`src/rtl/uart2_rx.sv`:
```
`default_nettype none
// ============================================================================
// uart2_rx : 16x-oversampled UART receiver (8N1) with one-cycle valid and
//            framing-error strobes. Define UART2_RX_PARITY_EN for even parity.
// Revision : 1.0
// ============================================================================
module uart2_rx #(
  parameter int BAUD_DIV  = 8,
  parameter int DATA_BITS = 8
) (
  input  logic                 clk_sis,
  input  logic                 rst,
  input  logic                 rx,
  output logic [DATA_BITS-1:0] data_out,
  output logic                 data_valid,
  output logic                 frame_err,
`ifdef UART2_RX_PARITY_EN
  output logic                 parity_err,
`endif
  output logic                 busy
);

  localparam int TW = (BAUD_DIV > 1) ? $clog2(BAUD_DIV) : 1;
  localparam int BW = (DATA_BITS > 1) ? $clog2(DATA_BITS) : 1;
  localparam logic [TW-1:0] TICK_LAST = TW'(BAUD_DIV - 1);
  localparam logic [BW-1:0] BIT_LAST  = BW'(DATA_BITS - 1);

  typedef enum logic [2:0] {
    S_IDLE      = 3'd0,
    S_START     = 3'd1,
    S_DATA      = 3'd2,
    S_STOP      = 3'd3,
    S_WAIT_IDLE = 3'd4
`ifdef UART2_RX_PARITY_EN
    , S_PARITY  = 3'd5
`endif
  } state_t;

  state_t               state, state_n;
  logic                 rx_meta, rx_s, rx_prev;
  logic [TW-1:0]        tick_cnt;
  logic                 tick;
  logic [3:0]           samp_cnt;
  logic [BW-1:0]        bit_cnt;
  logic [DATA_BITS-1:0] shreg;
  logic                 start_det, start_ok, shift_en, accept, reject;
`ifdef UART2_RX_PARITY_EN
  logic                 par_en, par_bit;
`endif

  assign tick = (state != S_IDLE) && (state != S_WAIT_IDLE) && (tick_cnt == TICK_LAST);
  assign busy = (state != S_IDLE);

  always_ff @(posedge clk_sis or negedge rst) begin
    if (!rst) begin
      state <= S_IDLE;
    end else begin
      state <= state_n;
    end
  end

  always_comb begin
    state_n   = state;
    start_det = 1'b0;
    start_ok  = 1'b0;
    shift_en  = 1'b0;
    accept    = 1'b0;
    reject    = 1'b0;
`ifdef UART2_RX_PARITY_EN
    par_en    = 1'b0;
`endif
    case (state)
      S_IDLE: begin
        if (rx_prev && !rx_s) begin
          state_n   = S_START;
          start_det = 1'b1;
        end
      end
      S_START: begin
        // Half a bit into the start bit: a high line here was only a glitch.
        if (tick && samp_cnt == 4'd7) begin
          if (!rx_s) begin
            state_n  = S_DATA;
            start_ok = 1'b1;
          end else begin
            state_n  = S_IDLE;
          end
        end
      end
      S_DATA: begin
        if (tick && samp_cnt == 4'd15) begin
          shift_en = 1'b1;
          if (bit_cnt == BIT_LAST) begin
`ifdef UART2_RX_PARITY_EN
            state_n = S_PARITY;
`else
            state_n = S_STOP;
`endif
          end
        end
      end
`ifdef UART2_RX_PARITY_EN
      S_PARITY: begin
        if (tick && samp_cnt == 4'd15) begin
          par_en  = 1'b1;
          state_n = S_STOP;
        end
      end
`endif
      S_STOP: begin
        // Deciding mid stop bit lets a zero-gap start edge be caught in IDLE.
        if (tick && samp_cnt == 4'd15) begin
          if (rx_s) begin
            accept  = 1'b1;
            state_n = S_IDLE;
          end else begin
            reject  = 1'b1;
            state_n = S_WAIT_IDLE;
          end
        end
      end
      S_WAIT_IDLE: begin
        if (rx_s) begin
          state_n = S_IDLE;
        end
      end
      default: state_n = S_IDLE;
    endcase
  end

  always_ff @(posedge clk_sis or negedge rst) begin
    if (!rst) begin
      rx_meta    <= 1'b1;
      rx_s       <= 1'b1;
      rx_prev    <= 1'b1;
      tick_cnt   <= '0;
      samp_cnt   <= '0;
      bit_cnt    <= '0;
      shreg      <= '0;
      data_out   <= '0;
      data_valid <= 1'b0;
      frame_err  <= 1'b0;
    end else begin
      rx_meta    <= rx;
      rx_s       <= rx_meta;
      rx_prev    <= rx_s;
      data_valid <= accept;
      frame_err  <= reject;

      if (state == S_IDLE || state == S_WAIT_IDLE || start_det || tick) begin
        tick_cnt <= '0;
      end else begin
        tick_cnt <= tick_cnt + TW'(1);
      end

      if (start_det || start_ok) begin
        samp_cnt <= '0;
      end else if (tick) begin
        samp_cnt <= samp_cnt + 4'd1;
      end

      if (start_det) begin
        bit_cnt <= '0;
      end else if (shift_en) begin
        bit_cnt <= (bit_cnt == BIT_LAST) ? '0 : bit_cnt + BW'(1);
      end

      // LSB arrives first, so shifting in at the MSB leaves it at bit 0.
      if (shift_en) begin
        shreg <= {rx_s, shreg[DATA_BITS-1:1]};
      end

      if (accept) begin
        data_out <= shreg;
      end
    end
  end

`ifdef UART2_RX_PARITY_EN
  always_ff @(posedge clk_sis or negedge rst) begin
    if (!rst) begin
      par_bit    <= 1'b0;
      parity_err <= 1'b0;
    end else begin
      if (par_en) begin
        par_bit <= rx_s;
      end
      parity_err <= accept & ((^shreg) ^ par_bit);
    end
  end
`endif

endmodule
`default_nettype wire

```
`config.mk`:
```
export PLATFORM = asap7
export DESIGN_NAME = uart2_rx
export DESIGN_NICKNAME = d
export VERILOG_FILES = /design/src/rtl/uart2_rx.sv
export SDC_FILE = /design/constraint.sdc
export NUM_CORES = 1
export LEC_CHECK = 0
export BUFFER_PORTS_ARGS = -buffer_cell BUFx4_ASAP7_75t_R
export CAP_MARGIN = 40
export CORE_MARGIN = 1
export CORE_UTILIZATION = 50
export CORNER = WC
export DETAILED_ROUTE_END_ITERATION = 6
export GPL_TIMING_DRIVEN = 0
export PLACE_DENSITY = 0.79
export RECOVER_POWER = 50
export SLEW_MARGIN = 20
export SYNTH_ARGS = -nofsm -noshare
export SYNTH_HDL_FRONTEND = slang
export SYNTH_SLANG_ARGS = --single-unit
```
`constraint.sdc`:
```
# times in ps, capacitances in fF
create_clock -name clk_sis -period 650 [get_ports clk_sis]
set_input_delay 65 -clock clk_sis [delete_from_list [all_inputs] [get_ports clk_sis]]
set_output_delay 65 -clock clk_sis [all_outputs]
set_load 5 [all_outputs]
```
**Word-level counts from Yosys, hierarchy flattened**

Cells that the tools add are included.

- Bits in registers: 34
- Input port bits: 3
- Output and inout bits: 11
- Logic and storage cells: 71

- $add $sub $neg: 3
- Equal/unequal tests: 15
- Muxes and demuxes: 27
- Reduce and logical (&&, ||, !) cells: 15

Operator list:

| operator | number |
|---|---|
| 2-to-1 mux 3 bit | 11 |
| case mux 3 bit (5 select lines) | 1 |
| 2-to-1 mux 1 bit | 12 |
| != test 2 bit, second input constant | 6 |
| == test 3 bit, second input constant | 3 |
| 2-to-1 mux 4 bit | 2 |
| adder 3 x 1 -> 3 bit, second input constant | 2 |
| == test 3 x 2 -> 1 bit, second input constant | 2 |
| AND reduction 6 bit | 1 |
| logical AND 1 bit | 5 |
| adder 4 x 1 -> 4 bit, second input constant | 1 |
| == test 4 x 3 -> 1 bit, second input constant | 1 |
| == test 4 bit, second input constant | 1 |
| logical OR 1 bit | 4 |
| nonzero test 2 bit | 2 |
| == test 3 x 1 -> 1 bit, second input constant | 1 |
| zero test 3 bit | 1 |
| != test 3 bit, second input constant | 1 |
| nonzero test 3 bit | 1 |
| 2-to-1 mux 2 bit | 1 |
| zero test 1 bit | 1 |

**Logic depth before layout (Yosys ltp)**

Gate-level depths: netlist of the first run.

- Word-level depth: 8
- Depth in mapped cells: 6
- Depth with buffers taken out: 4

**Least setup slack after synthesis of the first run**

Ideal clock, no wire load.

- Kind: flip-flop to flip-flop
- Start point: register samp_cnt[0]
- End point: register bit_cnt[1]
- Arrival: 360.0 ps
- Slack: 254.9 ps
- Stages on the path, launching flop included: 6
- Buffers on the path: 1
- Clock period less this slack: 395.1 ps
- Cell sequence: DFFASRHQNx1 > OR4x1 > OR4x2 > BUFx6f > OAI21x1 > AND3x2

- Word-level cells in the longest chain between the ends: 5

RTL lines:

| element | line | RTL |
|---|---|---|
| start, declared | 43 | `logic [3:0] samp_cnt;` |
| start signal, assigned | 159 | `samp_cnt <= samp_cnt + 4'd1;` |
| == test 4 bit | 91 | `if (tick && samp_cnt == 4'd15) begin` |
| logical AND 1 bit | 91 |  |
| 2-to-1 mux 1 bit | 91 |  |
| 2-to-1 mux 1 bit | 72 | `case (state)` |
| nonzero test 2 bit (no source line) | n/a |  |
| end signal, assigned | 165 | `bit_cnt <= (bit_cnt == BIT_LAST) ? '0 : bit_cnt + BW'(1);` |
| end, declared | 44 | `logic [BW-1:0] bit_cnt;` |

No other way between the ends.
A chain may end at the register's enable or synchronous reset.

**Worst setup path in the final report of the first run**

- Start point: register state[0]
- End point: register bit_cnt[2]

- Word-level cells in the longest chain between the ends: 7
- Elaborated cells on any way between the ends: 12
- Classes of those cells: 2 x eq/ne; 4 x mux; 6 x reduce/logical

RTL lines:

| element | line | RTL |
|---|---|---|
| start, declared | 39 | `state_t state, state_n;` |
| start signal, assigned | 58 | `state <= state_n;` |
| != test 3 bit or nonzero test 3 bit (tied branches) | 51 | `assign tick = (state != S_IDLE) && (state != S_WAIT_IDLE) && (tick_cnt == TICK_LAST);` |
| logical AND 1 bit (2 in series) | 51 |  |
| logical AND 1 bit | 91 |  |
| 2-to-1 mux 1 bit | 91 |  |
| 2-to-1 mux 1 bit | 72 |  |
| nonzero test 2 bit (no source line) | n/a |  |

Parallel ways exist; a longest one is shown, timed or not.

==> results.sh, run 1 <==
export IMPL_ys_warnings_count=1
export IMPL_critPathMaxFanout=10
export IMPL_postSynthAreaPerCell_um2=0.158
export IMPL_cts_tree="done"
export IMPL_place_detailed_hpwl_um=269
export IMPL_syn_instance_count=153
export IMPL_whs_ps=21.9
export IMPL_slew_headroom_pct=27.2
export IMPL_fin_cells=259
export IMPL_portBuffers=13
export IMPL_ir_drop_uv=1030
export IMPL_critPathKind="flop to flop"
export IMPL_finalCritPeriodShare_pct=65.4
export IMPL_crit_required_ps=695
export IMPL_dr_first_iter_drc_count=73
export IMPL_critical_path_arrival_ps=470
export IMPL_fp_row_count=25
export IMPL_initial_core_util_pct=51.8
export IMPL_cts_buffer_depth=2
export IMPL_num_nets_final=211
export IMPL_cts_setup_buffers=0
export IMPL_grt_util_m2_pct=12.6
export IMPL_tns_ps=0
export IMPL_grt_setup_unrepaired="false"
export IMPL_cts_resized=0
export IMPL_gp_congestion=0.481
export IMPL_drt_wl_total_um=359
export IMPL_insertion_delay_ps=75
export IMPL_ys_ff_latch=34
export IMPL_cts_hold_fix_buffers=1
export IMPL_finalHoldViolCount=0
export IMPL_busiest_layer="M3"
export IMPL_core_um2=46.7
export IMPL_m4_usage_pct=2.41
export IMPL_postRouteAntennaNets=0
export IMPL_grt_pass1_wl_um=619
export IMPL_dieArea_um2=80.2
export IMPL_cp_start_kind="flop"
export IMPL_setup_ws_ps=225
export IMPL_cts_sinks=34
export IMPL_syn_cell_area_um2=24.2
export IMPL_reg2reg_to="bit_cnt[2]$_DFFE_PN0P_"
export IMPL_min_delay_path_class="input pin to flop"
export IMPL_h_tree_depth=2
export IMPL_wl_per_cell_um=1.39
export IMPL_syn2layout_area_growth_pct=21.1
export IMPL_clock_tree_root_cell="BUFx2"
export IMPL_p_per_area_mw_per_mm2=4190
export IMPL_viasPerCell=5.81
export IMPL_slew_viol_final=0
export IMPL_drt_first_pass_iters=2
export IMPL_tightest_slew_ps=233
export IMPL_drive_above_1_share_pct=30.1
export IMPL_die_h_um=8.96
export IMPL_ys_types=30
export IMPL_crit_start="state[0]$_DFFE_PN0P_"
export IMPL_endpoint_kind="flop"
export IMPL_ff2ff_setup_slack_ps=225
export IMPL_gr_total_overflow=0
export IMPL_layout_common_cells="DFFASRHQNx1 (34), TIEHIx1 (34), AND2x2 (21)"
export IMPL_ys_seq_area_share_pct=53.3
export IMPL_use_m3_pct=13.2
export IMPL_insertedDiodeCount=0
export IMPL_die_w_um=8.96
export IMPL_vias=1504
export IMPL_setup_viol=0
export IMPL_clkTransAtPathRegs_ps=45
export IMPL_status="finished clean"
export IMPL_place_ws_ps=234
export IMPL_numCtsBuffers=5
export IMPL_grt_max_degree=35
export IMPL_grt_total_usage_pct=6.17
export IMPL_drv_cap=0
export IMPL_final_setup_skew_ps=7.10
export IMPL_grt_pass1_vias=1396
export IMPL_post_route_min_period_ps=425
export IMPL_num_io_pins=14
export IMPL_reg2regPathDepth=5
export IMPL_finish_utilization_pct=62.8
export IMPL_p_leak_nw=302
export IMPL_place_inst=249
export IMPL_crit_end="bit_cnt[2]$_DFFE_PN0P_"
export IMPL_drcViolationCount=0
export IMPL_fmax_ghz=2.35
export IMPL_min_from="rx"
export IMPL_r2r_start="state[0]$_DFFE_PN0P_"
-- metrics by stage --
step | power (mW) | instance area [um2]
global route | 0.128 | 29.3
global placement | 0.0914 | 28.4
floorplan | 0.0856 | 25.6
CTS | 0.124 | 29.3
detailed placement | 0.0927 | 28.4
finish | 0.123 | 29.3
-- sequential cells by signal, indices dropped and copies added (netlist names) --
register and cells:
samp_cnt 4, tick_cnt 3, shreg 8, frame_err 1, state 3, data_valid 1, rx_s 1, bit_cnt 3
rx_prev 1, data_out 8, rx_meta 1
-- how the worst min path moves through the flow --
| stage | end | slack (ps) | cells after the start |
|---|---|---|---|
| after floorplan | rx_meta$_DFF_PN1_ | 22 | 0 |
| after global placement | rx_s$_DFF_PN1_ | 67 | 1 |
| after detailed placement | rx_s$_DFF_PN1_ | 69 | 1 |
| after CTS | data_out[6]$_DFFE_PN0P_ | 3 | 1 |
| after global routing | rx_meta$_DFF_PN1_ | 17 | 2 |
| final | rx_meta$_DFF_PN1_ | 22 | 2 |
-- routing by layer --
metal  vias to the layer above  routed length (um)
M5                           0                   6
M4                          10                  27
M6                           0                   0
M3                          67                 199
M1                         583                   -
M7                           -                   0
M2                         844                 126
-- Yosys cell counts, drive strengths merged --
library cell	number	area (um2)
DFFASRHQN	34	12.9
AOI22	1	0.146
AO21	1	0.0875
INV	20	0.889
XOR2	3	0.481
AND4	1	0.102
AO32	1	0.117
NAND2	8	0.700
OAI21	3	0.350
OR2	2	0.175
NOR2	3	0.262
OA211	2	0.233
OA31	2	0.437
AND2	21	1.84
TIEHI	1	0.0437
AOI21	17	1.98
OR3	8	0.700
NOR3	2	0.321
OR5	3	0.350
OA21	1	0.102
AND3	6	0.539
OAI22	1	0.146
OR4	6	0.642
BUF	6	0.656
-- final cells by class --
| cell class | count | area [um2] |
|---|---|---|
| fill | 251 | 17.4 |
| tie | 34 | 1.49 |
| timing repair buffer | 15 | 1.44 |
| buffer | 6 | 0.612 |
| clock buffer | 8 | 0.816 |
| inverter | 20 | 0.875 |
| tap | 50 | 1.46 |
| multi-input combinational | 92 | 9.71 |
| sequential | 34 | 12.9 |
-- kinds of logic (layout without fill, tap and decap cells) --
kind of cell	after synthesis	count (layout)	synth area share [%]
buffers and inverters	26	49	6.39
and+or+nand+nor	60	60	23.3
other	1	34	0.181
AOI/OAI and AO/OA	29	29	14.9
DFF	34	34	53.3
xor gates and xnor gates	3	3	1.99
-- worst max-delay path, cell delays in order (launching register included) --
cell and delay, ps:
DFFASRHQNx1 112, BUFx2 63, AND2x2 53, OR3x1 63
OR5x1 79, AOI22x1 23
-- report_power, final --
part | total [mW] | leakage (nW) | internal (mW) | switching, mW
clock network | 0.0314 | 13.2 | 0.0163 | 0.0150
logic | 0.0483 | 223 | 0.0224 | 0.0257
registers | 0.0431 | 66.0 | 0.0380 | 0.00498
No activity file was read; power rests on OpenSTA's default activity.
==> run 2: changes to the inputs <==
Settings changed: ABC_AREA set to 1, PLACE_DENSITY 0.79 to 0.82.
Clock period 650 ps to 390 ps, I/O delays scaled along.
==> run 2 against run 1 <==
Synthesized cell count grew 18%. Worst hold slack lost 2.8 ps. Largest cell class unchanged. Non-clock buffer count is 18 higher. Sequential power up 73%.
==> results.sh, run 2 <==
export IMPL_critical_path_arrival_ps=428
export IMPL_gr_total_overflow=0
export IMPL_postRouteAntennaNets=0
export IMPL_pwr_share_clk_pct=24.9
export IMPL_cpMostUsedCell="BUFx12f"
export IMPL_h_tree_depth=2
export IMPL_ys_types=22
export IMPL_synth_common_cells="INVx1 (39), DFFASRHQNx1 (34), NAND2x1 (26)"
export IMPL_num_io_pins=14
export IMPL_drcViolationCount=0
export IMPL_min_delay_path_class="input pin to flop"
export IMPL_cts_tree="done"
export IMPL_setup_viol=0
export IMPL_initial_core_util_pct=52.1
export IMPL_ir_drop_uv=1700
export IMPL_die_h_um=9.28
export IMPL_clkTransAtPathRegs_ps=49
export IMPL_ys_ff_latch=34
export IMPL_synth_most_common_cell="INVx1"
export IMPL_tightest_slew_ps=231
export IMPL_wl_m4_um=22
export IMPL_critPathKind="flop to flop"
export IMPL_fp_row_count=26
export IMPL_p_leak_nw=386
export IMPL_finalCritPeriodShare_pct=98.1
export IMPL_syn2layout_area_growth_pct=27.8
export IMPL_grt_max_degree=35
export IMPL_vias=1664
export IMPL_slew_viol_final=0
export IMPL_slowest_stage="DFFASRHQNx1"
export IMPL_postSynthAreaPerCell_um2=0.146
export IMPL_portBuffers=13
export IMPL_placed_cell_area_um2=30.8
export IMPL_ys_seq_area_share_pct=48.7
export IMPL_cp_start_kind="flop"
export IMPL_status="finished clean"
export IMPL_drt_first_pass_iters=3
export IMPL_grt_total_usage_pct=5.95
export IMPL_clock_tree_root_cell="BUFx2"
export IMPL_layout_common_cells="INVx1 (35), DFFASRHQNx1 (34), TIEHIx1 (34)"
export IMPL_grt_pass1_wl_um=666
export IMPL_numCtsBuffers=5
export IMPL_p_int_mw=0.126
export IMPL_num_nets_final=260
export IMPL_switching_share_pct=40.6
export IMPL_critPathMaxFanout=10
export IMPL_p_sw_mw=0.0866
export IMPL_ys_warnings_count=1
export IMPL_path_delay_family="flip-flops"
export IMPL_fmax_ghz=2.61
export IMPL_tns_ps=0
export IMPL_insertion_delay_ps=76
export IMPL_slew_headroom_pct=28.0
export IMPL_crit_required_ps=435
export IMPL_grt_pass1_vias=1586
export IMPL_cts_sinks=34
export IMPL_wl_per_cell_um=1.26
export IMPL_synthArstFlopShare_pct=100
export IMPL_endpoint_kind="flop"
export IMPL_finalHoldViolCount=0
export IMPL_final_setup_skew_ps=8.33
export IMPL_place_detailed_hpwl_um=281
export IMPL_syn_instance_count=181
export IMPL_drive_above_1_share_pct=27.5
export IMPL_core_um2=50.8
export IMPL_dr_first_iter_drc_count=11
export IMPL_viasPerCell=5.37
export IMPL_worstPathCellList="BUFx3, NOR2x2, AND3x1, AND2x4, BUFx12f, BUFx12f, NAND2x2, OAI21x1"
export IMPL_synth_largest_area_cell="DFFASRHQNx1"
export IMPL_die_w_um=9.28
export IMPL_insertedDiodeCount=0
export IMPL_m2_length_um=145
export IMPL_final_common_cell="INVx1"
export IMPL_finish_utilization_pct=66.6
export IMPL_place_ws_ps=-49.7
export IMPL_route_m3_wl_um=214
export IMPL_fin_cells=310
export IMPL_dieArea_um2=86.0
export IMPL_gp_congestion=0.500
export IMPL_drv_cap=0
export IMPL_combPwrFrac_pct=40.3
export IMPL_p_per_area_mw_per_mm2=6310
export IMPL_setup_ws_ps=7.43
export IMPL_critPathBufInv=3
export IMPL_fin_area_um2=33.8
export IMPL_drt_wl_total_um=390
export IMPL_synth_top_area_share_pct=48.7
export IMPL_syn_cell_area_um2=26.5
export IMPL_pwr_share_seq_pct=34.9
export IMPL_yosys_top_cells_area="DFFASRHQNx1 (49%), NAND2x1 (8.6%), OAI21x1 (7.9%), INVx1 (6.4%), NOR2x1 (6.3%)"
export IMPL_post_route_min_period_ps=383
export IMPL_largestRegisters="data_out x8, shreg x8, samp_cnt x4"
export IMPL_slowest_delay_ps=117
export IMPL_place_inst=279
export IMPL_cts_buffer_depth=2
export IMPL_synth_ff_type="DFFASRHQNx1"
[run 2: cell types whose count changed in the layout (fill, tap and decap cells not counted), moves of 9 or more]
cell     delta
AOI21x1    -12
OAI21x1    +15
NOR2x1     +10
AO21x1      +9
NAND2x1    +17
BUFx2      +14
AND2x2     -20
INVx1      +15
[run 2: stage by stage]
| stage | hold slack (ps) | power [mW] |
|---|---|---|
| floorplan | -3.84 | 0.137 |
| global placement | 57.7 | 0.145 |
| detailed placement | 57.6 | 0.146 |
| CTS | 0.132 | 0.206 |
| global route | 15.1 | 0.222 |
| finish | 19.1 | 0.213 |
[run 2: area by class of cell]
class                           instances  area [um2]
Buffer                                  3       0.787
Tie cell                               34        1.49
Timing Repair Buffer                   36        3.11
Fill cell                             255        17.0
Clock buffer                            8       0.816
Sequential cell                        34        12.9
Inverter                               40        1.82
Multi-Input combinational cell        103        11.4
Tap cell                               52        1.52
[run 2: kinds of logic after synthesis]
family / count (synthesis) / synth area share [%]
buf+inv: 43 / 9.64
compound gates: 34 / 14.1
other cells: 1 / 0.165
flops: 34 / 48.7
simple gates: 67 / 26.2
xor+xnor: 2 / 1.21
[run 2: worst reg2reg max path: cells and delay by family, from the launching register on]
family                 cells  stage delay [ps]
AO/OA/AOI/OAI              1               11
buffers and inverters      3              107
flip-flops                 1              117
AND/OR/NAND/NOR            4              117
[run 2: path summary, 6_finish.rpt]
kind                            cells past startpoint                       to  slack [ps]                 start
worst max-delay path                                8  data_out[7]$_DFFE_PN0P_           7  state[1]$_DFFE_PN0P_
max in group asynchronous                           3        rx_meta$_DFF_PN1_         238                   rst
worst min-delay path                                3        rx_meta$_DFF_PN1_          19                    rx
min in group asynchronous                           3  data_out[6]$_DFFE_PN0P_          46                   rst
worst min register to register                      1           rx_s$_DFF_PN1_          69     rx_meta$_DFF_PN1_
worst max register to register                      8  data_out[7]$_DFFE_PN0P_           7  state[1]$_DFFE_PN0P_
[run 2: repair_timing]
action	CTS	global route
endpoints found under the hold margin	35	17
setup endpoints to repair	27	17
hold buffers	3	1
pin swaps	4	1
resized for setup	2	8
setup buffers	9	10
[run 2: routing by layer]
metal / track usage, % / vias to the layer above / share of wire, %
M7: 0 / - / 0
M6: 0 / 0 / 0
M5: 1.63 / 0 / 1.8
M4: 2.17 / 12 / 5.6
M3: 12.9 / 59 / 55
M2: 12.1 / 928 / 37
M1: - / 665 / -
[run 2: power by group through the flow]
stage / combinational, mW / sequential, mW / clock, mW
finish: 0.0860 / 0.0744 / 0.0531
global route: 0.0904 / 0.0750 / 0.0563
CTS: 0.0786 / 0.0742 / 0.0535
detailed placement: 0.0694 / 0.0770 / 0
global placement: 0.0686 / 0.0766 / 0
floorplan: 0.0609 / 0.0759 / 0
==> run 3: changes to the inputs <==
Settings changed: PLACE_DENSITY 0.82 to 0.79.
Clock period 390 ps to 420 ps, I/O delays scaled along.
==> run 3 against run 2 <==
Clock-buffer cell count unchanged. Worst setup slack improved by 7.3 ps. Largest power group unchanged. Cell count decreased by 2.6%. Wire length decreased by 5.6%. Critical path depth decreased by 4. Largest cell class unchanged.
==> results.sh, run 3 (synthesis results as in run 2) <==
export IMPL_pwr_share_clk_pct=26.1
export IMPL_fmax_ghz=2.47
export IMPL_pwr_share_seq_pct=36.2
export IMPL_h_tree_depth=2
export IMPL_cp_start_kind="flop"
export IMPL_crit_start="state[0]$_DFFE_PN0P_"
export IMPL_setup_ws_ps=14.8
export IMPL_final_setup_skew_ps=9.66
export IMPL_drt_first_pass_iters=3
export IMPL_cts_sinks=34
export IMPL_clock_tree_root_cell="BUFx2"
export IMPL_drv_cap=0
export IMPL_final_common_cell="INVx1"
export IMPL_m4_usage_pct=1.75
export IMPL_clkTransAtPathRegs_ps=51
export IMPL_busiest_layer="M3"
export IMPL_switching_share_pct=40.2
export IMPL_portBuffers=13
export IMPL_post_route_min_period_ps=405
export IMPL_p_int_mw=0.113
export IMPL_wl_per_cell_um=1.22
export IMPL_insertedDiodeCount=0
export IMPL_drcViolationCount=0
export IMPL_slowest_stage="DFFASRHQNx1"
export IMPL_gr_total_overflow=0
export IMPL_status="finished clean"
export IMPL_p_per_area_mw_per_mm2=5790
export IMPL_initial_core_util_pct=52.1
export IMPL_critPathKind="flop to output pin"
export IMPL_ff2ff_setup_slack_ps=16
export IMPL_grt_pass1_vias=1533
export IMPL_p_leak_nw=365
export IMPL_r2r_start="state[0]$_DFFE_PN0P_"
export IMPL_dr_first_iter_drc_count=23
export IMPL_fin_area_um2=32.8
export IMPL_fp_row_count=26
export IMPL_dieArea_um2=86.0
export IMPL_grt_util_m2_pct=11.4
export IMPL_die_w_um=9.28
export IMPL_cts_tree="done"
export IMPL_drive_above_1_share_pct=21.6
export IMPL_worst_path_stages=4
export IMPL_insertion_delay_ps=76
export IMPL_reg2reg_to="bit_cnt[1]$_DFFE_PN0P_"
export IMPL_core_um2=50.8
export IMPL_min_from="rx"
export IMPL_p_sw_mw=0.0764
export IMPL_placed_cell_area_um2=30.8
export IMPL_m2_length_um=137
export IMPL_num_io_pins=14
export IMPL_place_ws_ps=-18.6
export IMPL_finalHoldViolCount=0
export IMPL_min_delay_path_class="input pin to flop"
export IMPL_tns_ps=0
export IMPL_critPathBufInv=2
export IMPL_final_seq_area_um2=12.9
export IMPL_finalCritPeriodShare_pct=96.5
export IMPL_viasPerCell=5.24
export IMPL_cts_buffer_depth=2
export IMPL_largestRegisters="data_out x8, shreg x8, samp_cnt x4"
export IMPL_route_m3_wl_um=201
export IMPL_grt_pass1_wl_um=630
export IMPL_multiInputGateArea_um2=11.1
export IMPL_slowest_delay_ps=121
export IMPL_path_delay_family="flip-flops"
export IMPL_worstPathCellList="NAND2x2, NOR2x2, INVx1, BUFx4"
export IMPL_place_inst=279
export IMPL_combPwrFrac_pct=37.8
export IMPL_setup_viol=0
export IMPL_postRouteAntennaNets=0
export IMPL_num_nets_final=252
export IMPL_drt_wl_total_um=368
export IMPL_tightest_slew_ps=230
export IMPL_grt_total_usage_pct=5.68
export IMPL_grt_max_degree=35
export IMPL_use_m3_pct=12.2
export IMPL_reg2regPathDepth=7
export IMPL_vias=1583
export IMPL_crit_end="busy"
export IMPL_layout_common_cells="INVx1 (39), DFFASRHQNx1 (34), TIEHIx1 (34)"
export IMPL_die_h_um=9.28
export IMPL_endpoint_kind="output pin"
export IMPL_slew_headroom_pct=28.2
export IMPL_finish_utilization_pct=64.6
export IMPL_critPathMaxFanout=4
export IMPL_gp_congestion=0.505
export IMPL_wl_m4_um=22
export IMPL_fin_cells=302
export IMPL_critical_path_arrival_ps=363
export IMPL_numCtsBuffers=5
export IMPL_crit_required_ps=378
export IMPL_ir_drop_uv=1620
export IMPL_nFillCells=280
export IMPL_syn2layout_area_growth_pct=23.9
export IMPL_slew_viol_final=0
export IMPL_place_detailed_hpwl_um=274
==> run 3: power groups by stage <==
stage	Sequential [mW]	Clock, mW	Combinational (mW)
after floorplan	0.0705	0	0.0555
after global placement	0.0712	0	0.0626
after detailed placement	0.0714	0	0.0632
after CTS	0.0688	0.0505	0.0680
after global routing	0.0694	0.0530	0.0754
final	0.0687	0.0495	0.0717
==> run 3: cell type report <==
type,count,area share (%)
sequential,34,39.3
multi-input combinational,103,33.9
timing repair buffer,28,7.42
inverter,40,5.38
tap,52,4.62
tie,34,4.53
clock buffer,8,2.49
buffer,3,2.40
==> run 3: repair_timing <==
item                       4_1_cts  5_1_grt
pin swaps                        1        2
gates cloned                     0        0
setup buffers                    5        7
hold buffers                     3        0
resized for setup                1        1
setup endpoints to repair       19       10
hold endpoints to repair        35        0
==> run 3: worst min path at each step <==
stage / endpoint / slack (ps) / cells after the start
after floorplan: rx_meta$_DFF_PN1_ / -0.8 / 0
after global placement: rx_meta$_DFF_PN1_ / 61 / 1
after detailed placement: rx_meta$_DFF_PN1_ / 61 / 1
after CTS: state[2]$_DFFE_PN0P_ / 2 / 2
after global routing: rx_meta$_DFF_PN1_ / 14 / 3
final: rx_meta$_DFF_PN1_ / 21 / 3
==> run 3: worst min-delay path: cells and delay by family <==
kind / cells / cell delay (ps)
buf+inv: 3 / 88
==> run 3: layer usage <==
layer | up-vias | share of wire, %
M1 | 649 | -
M2 | 877 | 37
M3 | 46 | 55
M4 | 11 | 6.0
M5 | 0 | 1.9
M6 | 0 | 0
M7 | - | 0
==> run 3: metrics by stage <==
step | power, mW | hold WS (ps)
2_1_floorplan | 0.126 | -0.842
3_3_place_gp | 0.134 | 60.6
3_5_place_dp | 0.135 | 60.6
4_1_cts | 0.187 | 2.01
5_1_grt | 0.198 | 14.4
6_report | 0.190 | 21.3
